**src/rtl/conv_if.sv**
```systemverilog
// Column input bus and convolution result for the 3x3 correlator.
// Carries one 3-row column per cycle plus the mode select and qualifier.
interface conv_if #(
  parameter int BIT_LEN   = 8,
  parameter int CONV_LPOS = 13
);
  logic signed [BIT_LEN-1:0]   i_dato0;
  logic signed [BIT_LEN-1:0]   i_dato1;
  logic signed [BIT_LEN-1:0]   i_dato2;
  logic                        i_selecK_I;
  logic                        i_valid;
  logic signed [CONV_LPOS-1:0] o_data;

  modport master (
    output i_dato0, i_dato1, i_dato2, i_selecK_I, i_valid,
    input  o_data
  );

  modport slave (
    input  i_dato0, i_dato1, i_dato2, i_selecK_I, i_valid,
    output o_data
  );
endinterface

```
**src/rtl/conv.sv**
```systemverilog
// 3x3 correlator: shifts columns into a Q1.7 kernel or an unsigned pixel window and
// registers the scaled sum of products; output lags an accepted column by one edge.
module conv #(
  parameter int BIT_LEN   = 8,
  parameter int CONV_LEN  = 20,
  parameter int CONV_LPOS = 13,
  parameter int M_LEN     = 3
) (
  input logic    CLK100MHZ,
  input logic    i_reset,
  conv_if.slave  bus
);

  logic signed [BIT_LEN-1:0]   k [M_LEN][M_LEN];
  logic        [BIT_LEN-1:0]   w [M_LEN][M_LEN];
  logic        [BIT_LEN-1:0]   col [M_LEN];
  logic signed [CONV_LEN-1:0]  acc;
  logic signed [CONV_LPOS-1:0] o_q;

  always_comb begin
    col[0] = bus.i_dato0;
    col[1] = bus.i_dato1;
    col[2] = bus.i_dato2;
  end

  // Coefficient is sign-extended, pixel zero-extended, so the product is exact.
  function automatic logic signed [CONV_LEN-1:0] mac_term(
    input logic signed [BIT_LEN-1:0] coef,
    input logic        [BIT_LEN-1:0] pix
  );
    logic signed [CONV_LEN-1:0] cx;
    logic signed [CONV_LEN-1:0] px;
    cx = {{(CONV_LEN-BIT_LEN){coef[BIT_LEN-1]}}, coef};
    px = {{(CONV_LEN-BIT_LEN){1'b0}}, pix};
    return cx * px;
  endfunction

  always_comb begin
    acc = '0;
    for (int c = 0; c < M_LEN; c++) begin
      for (int r = 0; r < M_LEN; r++) begin
        acc = acc + mac_term(k[c][r], w[c][r]);
      end
    end
  end

  always_ff @(posedge CLK100MHZ or posedge i_reset) begin
    if (i_reset) begin
      for (int c = 0; c < M_LEN; c++) begin
        for (int r = 0; r < M_LEN; r++) begin
          k[c][r] <= '0;
          w[c][r] <= '0;
        end
      end
      o_q <= '0;
    end else begin
      o_q <= acc[CONV_LEN-1 -: CONV_LPOS];
      if (bus.i_valid) begin
        // Column 0 is the oldest; the new column always lands in the last slot.
        for (int c = 0; c < M_LEN-1; c++) begin
          for (int r = 0; r < M_LEN; r++) begin
            if (bus.i_selecK_I) w[c][r] <= w[c+1][r];
            else                k[c][r] <= k[c+1][r];
          end
        end
        for (int r = 0; r < M_LEN; r++) begin
          if (bus.i_selecK_I) w[M_LEN-1][r] <= col[r];
          else                k[M_LEN-1][r] <= col[r];
        end
      end
    end
  end

  assign bus.o_data = o_q;

endmodule

```
**src/flat_wrapper.sv**
```systemverilog
// flat-port wrapper written by rule: the top's interface ports become plain ports
module conv_flat 
#(
  parameter int BIT_LEN   = 8,
  parameter int CONV_LEN  = 20,
  parameter int CONV_LPOS = 13,
  parameter int M_LEN     = 3
)
  (CLK100MHZ, i_reset, bus_i_dato0, bus_i_dato1, bus_i_dato2, bus_i_selecK_I, bus_i_valid, bus_o_data);
  conv_if #(.BIT_LEN(BIT_LEN), .CONV_LPOS(CONV_LPOS)) bus_i ();
  input logic CLK100MHZ;
  input logic i_reset;
  input wire logic [$bits(bus_i.i_dato0)-1:0] bus_i_dato0;
  input wire logic [$bits(bus_i.i_dato1)-1:0] bus_i_dato1;
  input wire logic [$bits(bus_i.i_dato2)-1:0] bus_i_dato2;
  input wire logic [$bits(bus_i.i_selecK_I)-1:0] bus_i_selecK_I;
  input wire logic [$bits(bus_i.i_valid)-1:0] bus_i_valid;
  output wire logic [$bits(bus_i.o_data)-1:0] bus_o_data;
  assign bus_i.i_dato0 = bus_i_dato0;
  assign bus_i.i_dato1 = bus_i_dato1;
  assign bus_i.i_dato2 = bus_i_dato2;
  assign bus_i.i_selecK_I = bus_i_selecK_I;
  assign bus_i.i_valid = bus_i_valid;
  assign bus_o_data = bus_i.o_data;
  conv #(.BIT_LEN(BIT_LEN), .CONV_LEN(CONV_LEN), .CONV_LPOS(CONV_LPOS), .M_LEN(M_LEN)) u_core (.CLK100MHZ(CLK100MHZ), .i_reset(i_reset), .bus(bus_i));
endmodule
```
**config.mk**
```make
export PLATFORM = ihp-sg13g2
export DESIGN_NAME = conv_flat
export DESIGN_NICKNAME = d
export VERILOG_FILES = /design/src/rtl/conv_if.sv /design/src/rtl/conv.sv /design/src/flat_wrapper.sv
export SDC_FILE = /design/constraint.sdc
export NUM_CORES = 2
export LEC_CHECK = 0
export ABC_AREA = 0
export ABC_CLOCK_PERIOD_IN_PS = 10750
export BUFFER_PORTS_ARGS = -buffer_cell sg13g2_buf_4
export CORE_MARGIN = 22
export CORE_UTILIZATION = 45
export DETAILED_ROUTE_END_ITERATION = 8
export PLACE_DENSITY = 0.66
export SYNTH_ARGS = -nofsm -noshare
export SYNTH_HDL_FRONTEND = slang
export SYNTH_SLANG_ARGS = --single-unit
```
**constraint.sdc**
```tcl
create_clock -name CLK100MHZ -period 10.75 [get_ports CLK100MHZ]
set_input_delay 2.6875 -clock CLK100MHZ [delete_from_list [all_inputs] [get_ports CLK100MHZ]]
set_output_delay 2.6875 -clock CLK100MHZ [all_outputs]
set_load 0.02 [all_outputs]
```
### Word-level counts from Yosys, hierarchy flattened

Cells that the tools add are included.

* add/sub/neg operators: 8
* multiply operators: 9
* bitwise operators: 1
* reduce and logical (&&, ||, !) cells: 2

Operator list (count)
* adder 20 bit: 8
* multiplier 8 x 9 -> 17 bit: 9
* AND reduction 2 bit: 2
* inverter 1 bit: 1

* register bits after elaboration: 157
* input bits: 28
* output and inout port bits: 13
* word-level logic and storage cells: 39

### Depth between registers and ports, before layout

* depth in word-level cells: 9
* depth in mapped cells: 40
* depth with buffers taken out: 30

### Worst setup path before layout

Ideal clock, no wire load.

* path kind: register -> register
* start: register u_core.w[17] (netlist name)
* end: register u_core.o_q[12], in the netlist u_core.bus.o_data[12]
* setup time: 119 ps
* arrival: 4293 ps
* data required time: 10631 ps
* path slack: 6338 ps
* cell stages (with the launch flop): 39
* buffers on the path: 8
* clock period less this slack: 4412 ps
* cells stage by stage: dfrbpq_1 > buf_16 > nand2_1 > xnor2_1 > xnor2_1 > xnor2_1 > xor2_1 > xnor2_1 > a21o_2 > buf_8 > a21o_1 > a221oi_1 > buf_4 > o21ai_1 > buf_4 > a21o_2 > nor2b_1 > xnor2_1 > (+3 left out) > nor3_1 > or3_1 > buf_2 > and4_1 > or3_1 > buf_1 > a21oi_1 > o21ai_1 > and2_1 > o21ai_1 > a21oi_2 > buf_8 > nand3_1 > nand4_1 > buf_4 > nand2_2 > a21o_2 > a21o_1

* cells in the longest elaborated chain, start to end: 4

RTL lines
* start: declaration: line conv.sv:15 `logic [BIT_LEN-1:0] w [M_LEN][M_LEN];`
* start signal: indexed assignment: line conv.sv:62 `if (bus.i_selecK_I) w[c][r] <= w[c+1][r];`
* start signal: indexed assignment: line conv.sv:67 `if (bus.i_selecK_I) w[M_LEN-1][r] <= col[r];`
* multiplier 8 x 9 -> 17 bit: line conv.sv:35 `return cx * px;`
* adder 20 bit (3 in series): line conv.sv:42 `acc = acc + mac_term(k[c][r], w[c][r]);`
* net u_core.acc[19]: line conv.sv:17 `logic signed [CONV_LEN-1:0] acc;`
* end signal: assignment: line conv.sv:57 `o_q <= acc[CONV_LEN-1 -: CONV_LPOS];`
* end: declaration: line conv.sv:18 `logic signed [CONV_LPOS-1:0] o_q;`

The timed path passes the listed nets, and every way through them passes these cells.
A chain may end at the register's enable or synchronous reset.

### Final worst setup path

* start: register u_core.w[66] (netlist name)
* end: register u_core.o_q[11], in the netlist u_core.bus.o_data[11]

* cells in the longest elaborated chain, start to end: 9

RTL lines (line)
* multiplier 8 x 9 -> 17 bit: conv.sv:35
* adder 20 bit (8 in series): conv.sv:42
* net u_core.acc[18]: conv.sv:17

The timed path passes the listed nets, and every way through them passes these cells.

==> impl_metrics.yaml <==
sta:
  tns_ns: 0
  worst_slew_pin_slew_ns: 0.455
  rsz0062_at_grt: "false"
  drv_fanout: 1
  clock.fmax_ghz: 0.175
  fin_crit_sh_pct: 53.0
  skew_ns: 0.0144
  report.final.slew_viol_count: 0
  maxSlewHeadroom_pct: 81.8
  finalCriticalPeriod_ns: 5.70
  setup_violations: 0
  finalHoldViolCount: 0
cts:
  cts_setup_buffers: 0
  cts_buffers: 49
  cts_hold_buf: 0
  numClockSinks: 157
  clockRootBuffer: "buf_16"
  clkSlewWorstSetupHoldPaths_ns: 0.02
  cts_resized: 0
  insertion_delay_ns: 0.31
  cts_buffer_depth: 3
  cts_tree: "done"
  cts.htree.levels: 5
place:
  place_hpwl_mm: 106
  portBuffers: 40
  place_area_um2: 61300
  gp_congestion: 0.472
yosys:
  yosys.area_share.simple_pct: 28.7
  synth-xor-area-share_pct: 23.1
  syn_area_um2: 65000
  synth_comb_area_leader: "simple AND/OR/NAND/NOR gates"
  synth_warnings: 1
  ys_seq_elements: 157
  ys_seq_area_share_pct: 11.8
  ys_types: 39
  syn_nets: 5654
  synth-compound-area-share_pct: 19.9
  synth_mux_area_share_pct: 4.41
  avgSynthCellArea_um2: 11.6
  netlist_instances: 5626
floorplanning:
  coreArea_um2: 144000
  ios: 41
  nWellTaps: 0
  fp-row-count: 100
  die_y_um: 424
  die-area_um2: 180000
  start_util_pct: 45.3
  die_w_um: 424
layout:
  layout.nets: 5501
  diodes: 0
  final_cell_area_um2: 63500
  area_growth_pct: -2.35
  drive_gt1_share_pct: 2.56
global_routing:
  grt_remaining_overflow: 0
  grt_max_degree: 17
  grt_pass1_vias: 32900
  antenna_found_initial: 2
  grt_pass1_wl_mm: 201
  track_usage_pct: 9.00
drt:
  viasPerCell: 6.40
  postRouteAntennaNets: 0
  wl_metal3_mm: 55.3
  drc: 0
  metal4_length_mm: 6.24
  dr.pass1.iters: 5
  metal2_length_mm: 66.3
  vias: 35000
  routedWlPerCell_um: 23.4
  wl_mm: 128
  drt-initial-drc-count: 1901
worst_setup_path:
  crit_slowest_cell: "a221oi_1"
  crit_path_start_kind: "flip-flop"
  rrSetupSlack_ns: 5.05
  cp.required_ns: 10.93
  critPathArrivalTime_ns: 5.88
  cp-end-kind: "flip-flop"
  path_common_cell: "xnor2_1"
  crit_fanout: 8
  critPathMaxStageDelay_ns: 0.40
  worstSetupPathType: "flip-flop to flip-flop"
outcome:
  violations: "max-fanout violations"
  status: "finished, violations left"
hold_path:
  hold_class: "flip-flop to flip-flop"
job:
  cap_violations: 0
metrics by stage:
step | instances | util (%) | hold WS [ns] | worst slack (ns)
after CTS | 5474 | 44.3 | 0.282 | 5.12
final | 5474 | 44.3 | 0.280 | 5.05
after detailed placement | 5422 | 42.7 | 0.276 | 5.15
after global placement | 5422 | 42.7 | 0.270 | 5.29
after global routing | 5474 | 44.3 | 0.299 | 4.54
after floorplan | 5626 | - | 0.378 | 5.18
layout by cell type (no fill, tap or decap), drive strengths merged:
cell	count
a21o	128
a21oi	329
a221oi	65
a22oi	176
and2	172
and3	30
and4	9
buf	461
dfrbpq	157
inv	158
mux2	158
nand2	858
nand2b	173
nand3	139
nand3b	49
nand4	73
nor2	362
nor2b	116
nor3	73
nor4	26
o21ai	588
or2	112
or3	23
or4	4
xnor2	746
xor2	289
logic make-up (layout without fill, tap and decap cells):
| logic type | after synthesis | count (layout) |
|---|---|---|
| buf+inv | 771 | 619 |
| flops | 157 | 157 |
| compound gates | 1286 | 1286 |
| xor+xnor | 1035 | 1035 |
| simple gates | 2219 | 2219 |
| mux | 158 | 158 |
worst paths after layout:
check	start	to	cells past startpoint
hold / removal	u_core.w[47]$_DFFE_PP0P_	u_core.w[47]$_DFFE_PP0P_	2
min in group asynchronous	i_reset	u_core.k[15]$_DFFE_PP0P_	2
hold reg to reg	u_core.w[47]$_DFFE_PP0P_	u_core.w[47]$_DFFE_PP0P_	2
setup / recovery	u_core.w[66]$_DFFE_PP0P_	u_core.bus.o_data[11]$_DFF_PP0_	32
max in group asynchronous	i_reset	u_core.w[50]$_DFFE_PP0P_	8
setup reg to reg	u_core.w[66]$_DFFE_PP0P_	u_core.bus.o_data[11]$_DFF_PP0_	32
critical path: cells and delay by family, from the launching register on:
kind,cells,cell delay [ns]
DFF,1,0.22
xor gates and xnor gates,11,1.89
AOI/OAI and AO/OA,13,2.00
buffers and inverters,2,0.34
and+or+nand+nor,6,1.12
synthesized netlist by cell type, drive strengths merged:
| cell type | n | area, µm² |
|---|---|---|
| nand2 | 858 | 6280 |
| xnor2 | 746 | 10800 |
| buf | 616 | 7050 |
| o21ai | 588 | 5330 |
| nor2 | 362 | 2630 |
| a21oi | 329 | 3090 |
| xor2 | 289 | 4190 |
| a22oi | 176 | 1910 |
| nand2b | 173 | 1570 |
| and2 | 172 | 1560 |
| mux2 | 158 | 2870 |
| dfrbpq | 157 | 7690 |
| inv | 155 | 851 |
| nand3 | 139 | 1260 |
| a21o | 128 | 1630 |
| nor2b | 116 | 1060 |
| or2 | 112 | 1020 |
| nand4 | 73 | 795 |
| nor3 | 73 | 677 |
| a221oi | 65 | 943 |
| nand3b | 49 | 622 |
| and3 | 30 | 381 |
| nor4 | 26 | 316 |
| or3 | 23 | 292 |
| and4 | 9 | 131 |
| or4 | 4 | 58.1 |
area by class of cell:
| class | instances | area (µm²) |
|---|---|---|
| sequential | 157 | 7690 |
| inverter | 155 | 851 |
| timing repair buffer | 412 | 3280 |
| clock buffer | 49 | 2220 |
| fill | 9115 | 80000 |
| clock inverter | 3 | 16.3 |
| multi-input combinational | 4698 | 49500 |
metal layers:
metal	track usage (%)	share of wire, %
Metal2	22.1	52
Metal5	0	0.11
Metal3	14.4	43
Metal4	0.318	4.9
state kept, by name (all words and copies together) (netlist names):
name	cells
u_core.w	72
u_core.k	72
u_core.bus.o_data	13
Power is left out: the tool's default activity adds up to more than one toggle a clock period on the data nets, which glitch-free logic cannot reach.
